[config.mk]
export PLATFORM = ihp-sg13g2
export DESIGN_NAME = pokey_serin
export DESIGN_NICKNAME = d
export VERILOG_FILES = /design/src/rtl/pokey_serin.sv
export SDC_FILE = /design/constraint.sdc
export NUM_CORES = 1
export LEC_CHECK = 0
export BUFFER_PORTS_ARGS = -buffer_cell sg13g2_buf_2
export CORE_MARGIN = 20
export CORE_UTILIZATION = 35
export DETAILED_ROUTE_END_ITERATION = 10
export HOLD_SLACK_MARGIN = 0.03
export PLACE_DENSITY = 0.56
export REMOVE_ABC_BUFFERS = 1
export SLEW_MARGIN = 5
export SYNTH_ARGS = -nofsm -noshare
export SYNTH_HDL_FRONTEND = slang
export SYNTH_SLANG_ARGS = --single-unit
[constraint.sdc]
create_clock -name clk -period 1 [get_ports clk]
set_clock_uncertainty 0.05 [all_clocks]
set_input_delay 0.3 -clock clk [delete_from_list [all_inputs] [get_ports clk]]
set_output_delay 0.3 -clock clk [all_outputs]
set_load 0.02 [all_outputs]
[src/rtl/pokey_serin.sv]
// POKEY serial input shifter: deserialises an 8N1 stream on sin into SERIN.
// Raises data-ready, framing-error and overrun flags; bit timing comes from a half-bit tick.
module pokey_serin #(
   parameter int DATA_BITS   = 8,
   parameter int SYNC_STAGES = 2
) (
   input  logic                 clk,
   input  logic                 R,
   input  logic                 enn,
   input  logic                 half_tick,
   input  logic                 sin,
   input  logic                 rd,
   input  logic                 skres,
   output logic [DATA_BITS-1:0] serin_data,
   output logic                 data_ready,
   output logic                 frame_err,
   output logic                 overrun_err,
   output logic                 busy
);

   localparam int CNT_W = $clog2(DATA_BITS + 1);

   typedef enum logic [1:0] {IDLE, START, DATA, STOP} rxState_e;

   rxState_e               state;
   logic [SYNC_STAGES-1:0] syncReg;
   logic [SYNC_STAGES:0]   syncNext;
   logic                   ss;
   logic [DATA_BITS-1:0]   shiftReg;
   logic [CNT_W-1:0]       bitCnt;
   logic                   phase;
   logic                   armed;

   // syncReg[0] is the newest sample, syncReg[SYNC_STAGES-1] the settled one
   assign syncNext = {syncReg, sin};
   assign ss       = syncReg[SYNC_STAGES-1];
   assign busy     = (state != IDLE);

   always_ff @(negedge clk) begin
      if (R) begin
         state       <= IDLE;
         syncReg     <= '1;
         shiftReg    <= '0;
         bitCnt      <= '0;
         phase       <= 1'b0;
         armed       <= 1'b0;
         serin_data  <= '0;
         data_ready  <= 1'b0;
         frame_err   <= 1'b0;
         overrun_err <= 1'b0;
      end else if (enn) begin
         syncReg <= syncNext[SYNC_STAGES-1:0];

         // NOTE: the clears below are overridden by the later stop-bit sets in
         // this block, because the last non-blocking assignment to a reg wins.
         if (rd) data_ready <= 1'b0;
         if (skres) begin
            frame_err   <= 1'b0;
            overrun_err <= 1'b0;
         end

         case (state)
            IDLE: begin
               if (ss) begin
                  armed <= 1'b1;
               end else if (armed) begin
                  state  <= START;
                  phase  <= 1'b0;
                  bitCnt <= '0;
               end
            end

            START: begin
               if (half_tick) begin
                  if (ss) begin
                     state <= IDLE;
                  end else begin
                     state <= DATA;
                     phase <= 1'b0;
                  end
               end
            end

            DATA: begin
               if (half_tick) begin
                  phase <= ~phase;
                  if (phase) begin
                     shiftReg <= {ss, shiftReg[DATA_BITS-1:1]};
                     bitCnt   <= bitCnt + 1'b1;
                     if (bitCnt == CNT_W'(DATA_BITS - 1)) state <= STOP;
                  end
               end
            end

            STOP: begin
               if (half_tick) begin
                  phase <= ~phase;
                  if (phase) begin
                     serin_data <= shiftReg;
                     data_ready <= 1'b1;
                     if (!ss) begin
                        frame_err <= 1'b1;
                        armed     <= 1'b0;
                     end
                     // a read on this very edge acknowledges the previous byte
                     if (data_ready && !rd) overrun_err <= 1'b1;
                     state <= IDLE;
                  end
               end
            end

            default: state <= IDLE;
         endcase
      end
   end

endmodule
==> results of run 1 <==
worst max-delay path: stages (launching register included):
cell and delay [ns]:
sg13g2_dfrbpq_2 0.18, sg13g2_nor2_2 0.08, sg13g2_inv_2 0.04, sg13g2_buf_8 0.08
cells by family (layout without fill, tap and decap cells):
logic type | Yosys count | count (layout) | synth area share [%]
compound gates | 37 | 37 | 13.6
mux | 4 | 4 | 2.83
flops | 29 | 29 | 54.0
simple gates | 77 | 77 | 24.3
buf+inv | 15 | 126 | 4.90
other cells | 1 | 29 | 0.276
cell type report:
cell class                 instances  area, um^2
clock buffer                       9         131
clock inverter                    32         174
tie                               29         210
multi-input combinational        118        1290
fill                             392        2820
inverter                           7        41.7
sequential                        29        1440
timing repair buffer              78        1080
state kept, by name, summed over array words and instances (netlist names):
register	flops
armed	1
bitCnt	4
data_ready	1
frame_err	1
overrun_err	1
phase	1
serin_data	8
shiftReg	8
state	2
syncReg	2
where the power goes:
part / switching [mW] / internal [mW]
logic: 0.0749 / 0.0885
registers: 0.00322 / 1.58
clock network: 0.472 / 0.429
stage by stage:
stage          setup TNS [ns]  total power, mW  setup slack, ns  area [um^2]
6_report               -13.66             2.65           -0.445         4360
5_1_grt                -14.66             2.76           -0.495         4360
4_1_cts                -13.56             2.64           -0.444         4290
3_5_place_dp           -19.01             1.82           -0.661         3360
3_3_place_gp           -18.31             1.82           -0.629         3360
2_1_floorplan          -12.38             1.76           -0.468         2750
timing repair:
action / CTS / global route
setup buffers: 6 / 9
endpoints found under the hold margin: 0 / 0
endpoints found under the setup margin: 41 / 41
gates resized for setup: 87 / 9
pin swaps: 32 / 18
placed cells by master, fill, tap and decap left out, types with 8 or more instances in the layout:
cell,n
sg13g2_a21oi_2,19
sg13g2_buf_1,43
sg13g2_buf_2,9
sg13g2_buf_4,11
sg13g2_buf_8,20
sg13g2_dfrbpq_1,17
sg13g2_dfrbpq_2,12
sg13g2_inv_1,37
sg13g2_nand2_1,11
sg13g2_nand2_2,25
sg13g2_nor2b_1,8
sg13g2_tiehi,29
worst max path at each step:
| stage | start | end | cells past startpoint |
|---|---|---|---|
| floorplan | half_tick | armed | 4 |
| finish | state[0] | busy | 3 |
| global placement | half_tick | shiftReg[3] | 7 |
| CTS | state[0] | busy | 3 |
| global route | state[0] | busy | 3 |
| detailed placement | half_tick | shiftReg[0] | 7 |
routing by layer:
| layer | wire length (um) | up-vias | part of all wire (%) |
|---|---|---|---|
| Metal1 | - | 822 | - |
| Metal5 | 0 | - | 0 |
| Metal4 | 116 | 0 | 1.9 |
| Metal2 | 3590 | 658 | 60 |
| Metal3 | 2250 | 34 | 38 |
==> insert_results.sql, run 1 <==
INSERT INTO impl_metrics (metric_group, metric, value, unit) VALUES
('run_status', 'result_of_the_run', 'complete, but fails checks', ''),
('run_status', 'violations', 'negative setup slack', ''),
('die', 'ios', '19', ''),
('global_route', 'initial_antenna_violation_count', '0', ''),
('synth', 'synth_top_area_cell', 'sg13g2_dfrbpq_1', ''),
('synth', 'synth.top_cells.by_count', 'sg13g2_nand2_1 (36), sg13g2_dfrbpq_1 (29), sg13g2_a21oi_1 (20)', ''),
('clock_network', 'clock_latency', '0.23', 'ns'),
('setup_path', 'rr_startpoint', 'state[0]', ''),
('setup_path', 'worstSetupStartpointType', 'flop', ''),
('global_route', 'globalRoutemetal3Util', '7.83', '%'),
('flow_run', 'maxCapViolCount', '0', ''),
('final_layout', 'syn2layout_area_growth', '65.8', '%'),
('sta', 'final_hold_slack', '0.253', 'ns'),
('clock_network', 'cts_buffer_depth', '2', ''),
('hold_path', 'worst_hold_path_type', 'reg2reg', ''),
('die', 'initial_utilization', '36.6', '%'),
('clock_network', 'cts_num_sinks', '29', ''),
('synth', 'synth.area.top_cells', 'sg13g2_dfrbpq_1 (54%), sg13g2_nand2_1 (9.9%), sg13g2_a21oi_1 (6.9%), sg13g2_a22oi_1 (2.9%), sg13g2_nor2b_1 (2.8%)', ''),
('clock_network', 'tritoncts_buffers', '9', ''),
('die', 'well_tap_count', '0', ''),
('setup_path', 'crit-reg2reg-capture', 'serin_data[7]', ''),
('sta', 'setup_viol', '41', ''),
('synth', 'synth.yosys.warnings', '1', ''),
('setup_path', 'worst-endpoint-required', '0.65', 'ns'),
('global_route', 'groute.usage.overall', '5.43', '%'),
('synth', 'synthesis.area', '2630', 'um^2'),
('hold_path', 'holdPathEnd', 'shiftReg[5]', ''),
('synth', 'synthesis.area_per_instance', '16.1', 'um^2'),
('routing', 'routed_wl', '5960', 'um'),
('hold_path', 'hp-start', 'shiftReg[6]', ''),
('synth', 'synth.yosys.seq_area_share', '54.0', '%'),
('final_layout', 'layout-drive-gt1-share', '36.4', '%'),
('routing', 'post_drt_wl_per_cell', '19.7', 'um'),
('final_layout', 'instances_no_fill', '302', ''),
('routing', 'initialDrtViolationCount', '62', ''),
('global_route', 'global_route_wire_length_before_repair', '9470', 'um'),
('synth', 'synth_most_common_cell', 'sg13g2_nand2_1', ''),
('routing', 'route.detailed.vias_per_inst', '5.01', ''),
('sta', 'rsz0062_at_grt', 'yes', ''),
('final_layout', 'design.final.nets', '308', ''),
('sta', 'fanout_violations', '0', ''),
('clock_network', 'cts_tree', 'built', ''),
('synth', 'ys_ff_latch', '29', ''),
('die', 'coreArea', '7190', 'um^2'),
('power', 'ir_drop', '7.21', 'mV'),
('die', 'die_area', '16100', 'um^2'),
('global_route', 'largest_net_degree_at_the_start_of_global_routing', '9', ''),
('clock_network', 'holdBufCountCts', '0', ''),
('setup_path', 'setup.reg_to_reg.worst_slack', '-0.12', 'ns'),
('global_route', 'use_metal2', '14.8', '%'),
('die', 'dieWidth', '127', 'um'),
('final_layout', 'final_core_util', '60.7', '%'),
('die', 'rows', '22', ''),
('placed_design', 'globalplace.congestion', '0.483', ''),
('synth', 'netlist_instances', '163', ''),
('global_route', 'number_of_global_route_vias_before_repair', '1520', ''),
('power', 'total_leakage_power', '208', 'nW'),
('global_route', 'grt.busiest_layer', 'Metal2', ''),
('sta', 'postLayoutSetupSlackWorst', '-0.445', 'ns'),
('placed_design', 'detailed_place_hpwl', '3820', 'um'),
('setup_path', 'worst-r2r-cell-count', '6', ''),
('routing', 'detail-route-antenna-nets', '0', ''),
('global_route', 'gr-usage-metal4', '0', '%'),
('die', 'die_height', '127', 'um'),
('clock_network', 'clkTransAtPathRegs', '0.04', 'ns'),
('sta', 'maxSlewHeadroom', '90.6', '%'),
('synth', 'synth_flop_cell', 'sg13g2_dfrbpq_1', ''),
('power', 'power_density_relative_to_cell_area', '606', 'nW/um^2'),
('placed_design', 'dpl.cell_count', '251', ''),
('routing', 'via_count', '1514', ''),
('routing', 'detailedRoute.firstPassIterationCount', '4', '');
Note: power is estimated with default switching activity, not from simulation.
==> run 2: changes to the inputs <==
--- a/config.mk
+++ b/config.mk
@@ -5,7 +5,7 @@
 export SDC_FILE = /design/constraint.sdc
 export NUM_CORES = 1
 export LEC_CHECK = 0
-export BUFFER_PORTS_ARGS = -buffer_cell sg13g2_buf_2
+export BUFFER_PORTS_ARGS = -buffer_cell sg13g2_buf_4
 export CORE_MARGIN = 20
 export CORE_UTILIZATION = 35
 export DETAILED_ROUTE_END_ITERATION = 10
==> run 2 against run 1 <==
The flow still finishes with violations (negative setup slack). Via count is 0.33% higher. Sequential power hardly changed. Sequential cell count is the same. Critical path type unchanged. Critical endpoint unchanged. Critical path depth unchanged. Highest routed layer unchanged. Sequential share of layout area is 0.70 points higher.
==> insert_results.sql, run 2 (same netlist as run 1, synthesis figures left out) <==
INSERT INTO impl_metrics (metric_group, metric, value, unit) VALUES
('sta', 'slew_viol_final', '0', ''),
('final_layout', 'multiInputGateArea', '1260', 'um^2'),
('final_layout', 'design.final.nets', '308', ''),
('setup_path', 'setup.reg_to_reg.worst_slack', '-0.12', 'ns'),
('die', 'dieWidth', '127', 'um'),
('setup_path', 'crit-reg2reg-capture', 'serin_data[1]', ''),
('hold_path', 'worst_hold_path_type', 'reg2reg', ''),
('placed_design', 'detailed_place_hpwl', '3780', 'um'),
('clock_network', 'tritoncts_buffers', '9', ''),
('final_layout', 'final_common_cell', 'sg13g2_buf_1', ''),
('sta', 'rsz0062_at_grt', 'yes', ''),
('die', 'rows', '22', ''),
('die', 'die_area', '16100', 'um^2'),
('clock_network', 'htree_levels', '3', ''),
('setup_path', 'worst-endpoint-required', '0.65', 'ns'),
('sta', 'fanout_violations', '0', ''),
('final_layout', 'syn2layout_area_growth', '62.3', '%'),
('hold_path', 'holdPathEnd', 'serin_data[0]', ''),
('final_layout', 'fillers', '410', ''),
('flow_run', 'maxCapViolCount', '0', ''),
('routing', 'detailroute.wirelength.metal4', '130', 'um'),
('routing', 'routed-wl-metal3', '2250', 'um'),
('power', 'power_density_relative_to_cell_area', '613', 'nW/um^2'),
('power', 'fin_total_pwr', '2.62', 'mW'),
('placed_design', 'numPortBuffers', '18', ''),
('sta', 'postLayoutSetupSlackWorst', '-0.447', 'ns'),
('routing', 'route.layer.metal2.wl', '3400', 'um'),
('clock_network', 'clock_latency', '0.22', 'ns'),
('clock_network', 'clkTransAtPathRegs', '0.03', 'ns'),
('final_layout', 'regArea', '1440', 'um^2'),
('final_layout', 'final_cell_mix', 'sg13g2_buf_1 (44), sg13g2_inv_1 (37), sg13g2_tiehi (29)', ''),
('sta', 'timing_worst_slew_pin_value', '0.257', 'ns'),
('final_layout', 'layout-drive-gt1-share', '34.4', '%'),
('die', 'coreArea', '7190', 'um^2'),
('final_layout', 'final_core_util', '59.4', '%'),
('global_route', 'number_of_global_route_vias_before_repair', '1527', ''),
('routing', 'via_count', '1519', ''),
('setup_path', 'critical_path.max_fanout', '2', ''),
('setup_path', 'worstSetupPathType', 'reg2out', ''),
('setup_path', 'worstSetupEndpointType', 'primary output', ''),
('setup_path', 'cp.arrival', '1.10', 'ns'),
('global_route', 'groute.usage.overall', '5.32', '%'),
('global_route', 'initial_antenna_violation_count', '0', ''),
('power', 'ir_drop', '8.10', 'mV'),
('global_route', 'global_route_wire_length_before_repair', '9320', 'um'),
('final_layout', 'reg_top3', 'serin_data (8), shiftReg (8), bitCnt (4)', ''),
('placed_design', 'globalplace.congestion', '0.482', ''),
('routing', 'drc', '0', ''),
('placed_design', 'worst_setup_slack_before_clock_tree_synthesis', '-0.632', 'ns'),
('routing', 'routed_wl', '5780', 'um'),
('global_route', 'largest_net_degree_at_the_start_of_global_routing', '9', ''),
('setup_path', 'worstSetupStartpointType', 'flop', ''),
('setup_path', 'rr_startpoint', 'state[0]', ''),
('die', 'well_tap_count', '0', ''),
('sta', 'setup_viol', '41', ''),
('setup_path', 'worst-r2r-cell-count', '6', ''),
('run_status', 'result_of_the_run', 'complete, but fails checks', ''),
('routing', 'route.detailed.vias_per_inst', '5.03', ''),
('sta', 'final_hold_slack', '0.257', 'ns'),
('final_layout', 'n_antenna_cell', '0', ''),
('clock_network', 'root_buffer', 'sg13g2_buf_4', ''),
('routing', 'initialDrtViolationCount', '60', ''),
('die', 'initial_utilization', '36.6', '%'),
('sta', 'report.final.hold_viol_count', '0', ''),
('power', 'total_leakage_power', '209', 'nW'),
('global_route', 'overflow', '0', ''),
('placed_design', 'dpl.cell_count', '248', ''),
('final_layout', 'instances_no_fill', '302', ''),
('routing', 'detail-route-antenna-nets', '0', ''),
('die', 'ios', '19', ''),
('hold_path', 'timing.hold.worst_path_depth', '2', ''),
('run_status', 'violations', 'negative setup slack', ''),
('routing', 'detailedRoute.firstPassIterationCount', '4', ''),
('die', 'die_height', '127', 'um'),
('routing', 'post_drt_wl_per_cell', '19.1', 'um'),
('clock_network', 'cts_num_sinks', '29', ''),
('clock_network', 'cts_buffer_depth', '2', ''),
('sta', 'maxSlewHeadroom', '89.7', '%'),
('hold_path', 'hp-start', 'shiftReg[0]', ''),
('clock_network', 'cts_tree', 'built', '');
-- run 2: cell types whose count changed in the layout (fill, tap and decap cells not counted), moves of 2 or more --
cell and delta:
sg13g2_buf_4 +5, sg13g2_buf_8 -6, sg13g2_a21oi_2 -5, sg13g2_a21oi_1 +5
sg13g2_nand2_1 -2, sg13g2_nand2_2 +2
-- run 2: layout make-up --
class	count	area share [%]
flip-flops and latches	29	33.8
clock buffers	9	3.06
repair buffers	78	23.7
inverters	7	0.977
multi-input cells	118	29.4
tie cells	29	4.93
clock inverters	32	4.08
-- run 2: where the power goes --
part / internal, mW / total [mW] / switching [mW]
Sequential: 1.58 / 1.58 / 0.00318
Clock: 0.429 / 0.895 / 0.466
Combinational: 0.0751 / 0.143 / 0.0681
Total: 2.08 / 2.62 / 0.538
-- run 2: how the worst max path moves through the flow --
stage	depth (start not counted)	to	from	slack, ns
after global routing	3	busy	state[0]	-0.50
final	3	busy	state[0]	-0.45
after global placement	7	shiftReg[7]	half_tick	-0.61
after detailed placement	7	shiftReg[2]	half_tick	-0.63
after floorplan	4	armed	half_tick	-0.47
after CTS	3	busy	state[1]	-0.45
-- run 2: per-stage QoR --
step                area (um^2)  TNS, ns
finish                     4270   -13.96
global route               4270   -14.86
CTS                        4170   -13.43
detailed placement         3410   -18.53
global placement           3410   -18.05
floorplan                  2750   -12.38
-- run 2: worst max-delay path, cell delays in order (launching register included) --
cell	delay (ns)
sg13g2_dfrbpq_2	0.18
sg13g2_nor2_2	0.08
sg13g2_inv_2	0.04
sg13g2_buf_4	0.08
-- run 2: metal layers --
metal	vias up	track usage [%]	part of all wire (%)
Metal1	821	-	-
Metal2	663	15.0	59
Metal3	35	7.32	39
Metal4	0	0	2.2
Metal5	-	0	0
-- run 2: timing repair --
| item | in CTS | in global routing |
|---|---|---|
| setup buffers | 10 | 7 |
| hold buffers | 0 | 0 |
| pin swaps | 36 | 18 |
| resized for setup | 71 | 17 |
| setup endpoints to repair | 41 | 41 |
==> run 3: changes to the inputs <==
--- a/config.mk
+++ b/config.mk
@@ -5,7 +5,7 @@
 export SDC_FILE = /design/constraint.sdc
 export NUM_CORES = 1
 export LEC_CHECK = 0
-export BUFFER_PORTS_ARGS = -buffer_cell sg13g2_buf_4
+export BUFFER_PORTS_ARGS = -buffer_cell sg13g2_buf_1
 export CORE_MARGIN = 20
 export CORE_UTILIZATION = 35
 export DETAILED_ROUTE_END_ITERATION = 10
==> run 3 against run 2 <==
The run still ends with negative setup slack unresolved. Final area up 6.5%. Die area is the same. Via count increased by 0.99%. Critical path type unchanged. Critical endpoint unchanged.
==> insert_results.sql, run 3 (same netlist as run 1, synthesis figures left out) <==
INSERT INTO impl_metrics (metric_group, metric, value, unit) VALUES
('routing', 'post_drt_wl_per_cell', '19.7', 'um'),
('flow_run', 'maxCapViolCount', '0', ''),
('clock_network', 'clock_latency', '0.23', 'ns'),
('routing', 'drc', '0', ''),
('die', 'die_area', '16100', 'um^2'),
('power', 'fin_total_pwr', '2.67', 'mW'),
('final_layout', 'reg_top3', 'serin_data (8), shiftReg (8), bitCnt (4)', ''),
('power', 'power.combinational.fraction', '7.2', '%'),
('hold_path', 'timing.hold.worst_path_depth', '2', ''),
('power', 'p_clk_share', '33.5', '%'),
('setup_path', 'critical_path.max_fanout', '2', ''),
('sta', 'report.final.hold_viol_count', '0', ''),
('final_layout', 'layout-drive-gt1-share', '37.4', '%'),
('final_layout', 'design.final.nets', '311', ''),
('setup_path', 'worstSetupEndpointType', 'primary output', ''),
('routing', 'via_count', '1534', ''),
('setup_path', 'crit-reg2reg-capture', 'serin_data[5]', ''),
('power', 'share_of_power_burned_in_registers', '59.3', '%'),
('final_layout', 'multiInputGateArea', '1310', 'um^2'),
('final_layout', 'postLayoutCellArea', '4550', 'um^2'),
('global_route', 'global_route_wire_length_before_repair', '9440', 'um'),
('die', 'initial_utilization', '36.6', '%'),
('power', 'ir_drop', '6.37', 'mV'),
('final_layout', 'regArea', '1440', 'um^2'),
('die', 'coreArea', '7190', 'um^2'),
('sta', 'setup_total_negative_slack', '-14.46', 'ns'),
('die', 'die_height', '127', 'um'),
('clock_network', 'cts_buffer_depth', '2', ''),
('routing', 'routed_wl', '6010', 'um'),
('clock_network', 'htree_levels', '3', ''),
('final_layout', 'final_cell_mix', 'sg13g2_buf_1 (47), sg13g2_inv_1 (37), sg13g2_tiehi (29)', ''),
('sta', 'timing_worst_slew_pin_value', '0.228', 'ns'),
('sta', 'rsz0062_at_grt', 'yes', ''),
('sta', 'maxSlewHeadroom', '90.9', '%'),
('global_route', 'initial_antenna_violation_count', '0', ''),
('power', 'internal_power', '2.12', 'mW'),
('setup_path', 'worst-endpoint-required', '0.65', 'ns'),
('setup_path', 'cp.arrival', '1.11', 'ns'),
('routing', 'initialDrtViolationCount', '77', ''),
('run_status', 'result_of_the_run', 'complete, but fails checks', ''),
('final_layout', 'syn2layout_area_growth', '72.9', '%'),
('sta', 'fanout_violations', '0', ''),
('setup_path', 'worstSetupStartpointType', 'flop', ''),
('final_layout', 'n_antenna_cell', '0', ''),
('setup_path', 'setup.reg_to_reg.worst_slack', '-0.20', 'ns'),
('placed_design', 'numPortBuffers', '18', ''),
('die', 'well_tap_count', '0', ''),
('placed_design', 'globalplace.congestion', '0.486', ''),
('hold_path', 'worst_hold_path_type', 'reg2reg', ''),
('die', 'ios', '19', ''),
('global_route', 'number_of_global_route_vias_before_repair', '1541', ''),
('global_route', 'groute.usage.overall', '5.40', '%'),
('clock_network', 'clkTransAtPathRegs', '0.03', 'ns'),
('clock_network', 'tritoncts_buffers', '9', ''),
('clock_network', 'root_buffer', 'sg13g2_buf_4', ''),
('clock_network', 'cts_tree', 'built', ''),
('sta', 'postLayoutSetupSlackWorst', '-0.458', 'ns'),
('power', 'power_density_relative_to_cell_area', '586', 'nW/um^2'),
('setup_path', 'rr_startpoint', 'state[0]', ''),
('power', 'switching_share_of_total_power', '20.4', '%'),
('power', 'switchingPower', '544', 'uW'),
('final_layout', 'fillers', '375', ''),
('clock_network', 'cts_num_sinks', '29', ''),
('setup_path', 'worst-r2r-cell-count', '6', ''),
('die', 'rows', '22', ''),
('die', 'dieWidth', '127', 'um'),
('setup_path', 'worst_setup_path_startpoint', 'state[0]', ''),
('setup_path', 'worstSetupPathType', 'reg2out', ''),
('global_route', 'largest_net_degree_at_the_start_of_global_routing', '9', ''),
('routing', 'route.detailed.vias_per_inst', '5.03', ''),
('clock_network', 'holdBufCountCts', '0', ''),
('sta', 'slew_viol_final', '0', ''),
('run_status', 'violations', 'negative setup slack', ''),
('placed_design', 'detailed_place_hpwl', '3610', 'um'),
('placed_design', 'placement.cell_area', '3310', 'um^2'),
('global_route', 'overflow', '0', ''),
('setup_path', 'setup.worst_path.end', 'busy', ''),
('power', 'total_leakage_power', '202', 'nW'),
('final_layout', 'final_common_cell', 'sg13g2_buf_1', ''),
('routing', 'detail-route-antenna-nets', '0', ''),
('sta', 'setup_viol', '41', ''),
('routing', 'detailedRoute.firstPassIterationCount', '4', '');
## run 3: critical path, cell delays in order (launching register included)
cell             delay, ns
sg13g2_dfrbpq_2       0.19
sg13g2_nor2_2         0.08
sg13g2_inv_2          0.04
sg13g2_buf_8          0.08
## run 3: metal layers
| layer | global-route usage [%] | vias up | wire length, um |
|---|---|---|---|
| Metal1 | - | 834 | - |
| Metal2 | 14.8 | 666 | 3630 |
| Metal3 | 7.74 | 34 | 2250 |
| Metal4 | 0 | 0 | 124 |
| Metal5 | 0 | - | 0 |
## run 3: how the worst min path moves through the flow
stage,from,slack (ns),endpoint
final,shiftReg[0],0.25,serin_data[0]
after CTS,shiftReg[0],0.26,serin_data[0]
after detailed placement,shiftReg[6],0.24,serin_data[6]
after global placement,shiftReg[0],0.24,serin_data[0]
after global routing,shiftReg[0],0.27,serin_data[0]
after floorplan,shiftReg[0],0.22,serin_data[0]
## run 3: timing repair
| action | CTS | global route |
|---|---|---|
| endpoints found under the setup margin | 41 | 41 |
| gates resized for setup | 107 | 20 |
| pin swaps | 40 | 23 |
| setup buffers | 13 | 9 |
| endpoints found under the hold margin | 0 | 0 |
## run 3: final cells by class
type / count / share of cell area [%]
flip-flops and latches: 29 / 31.8
multi-input cells: 118 / 28.8
repair buffers: 81 / 27.2
tie cells: 29 / 4.63
clock inverters: 32 / 3.83
clock buffers: 9 / 2.87
inverters: 7 / 0.917
## run 3: power groups by stage
| stage | combinational, mW | clock, mW | sequential [mW] |
|---|---|---|---|
| 3_3_place_gp | 0.0970 | 0.128 | 1.59 |
| 5_1_grt | 0.204 | 1.02 | 1.58 |
| 6_report | 0.192 | 0.892 | 1.58 |
| 4_1_cts | 0.163 | 0.896 | 1.58 |
| 2_1_floorplan | 0.0415 | 0.128 | 1.59 |
| 3_5_place_dp | 0.0983 | 0.128 | 1.59 |
## run 3: through the flow
stage / cells / hold slack (ns) / setup slack (ns) / utilization, %
floorplan: 184 / 0.216 / -0.468 / -
global placement: 247 / 0.236 / -0.651 / 46.0
detailed placement: 247 / 0.242 / -0.695 / 46.0
CTS: 299 / 0.256 / -0.443 / 60.9
global route: 305 / 0.271 / -0.529 / 63.3
finish: 305 / 0.245 / -0.458 / 63.3
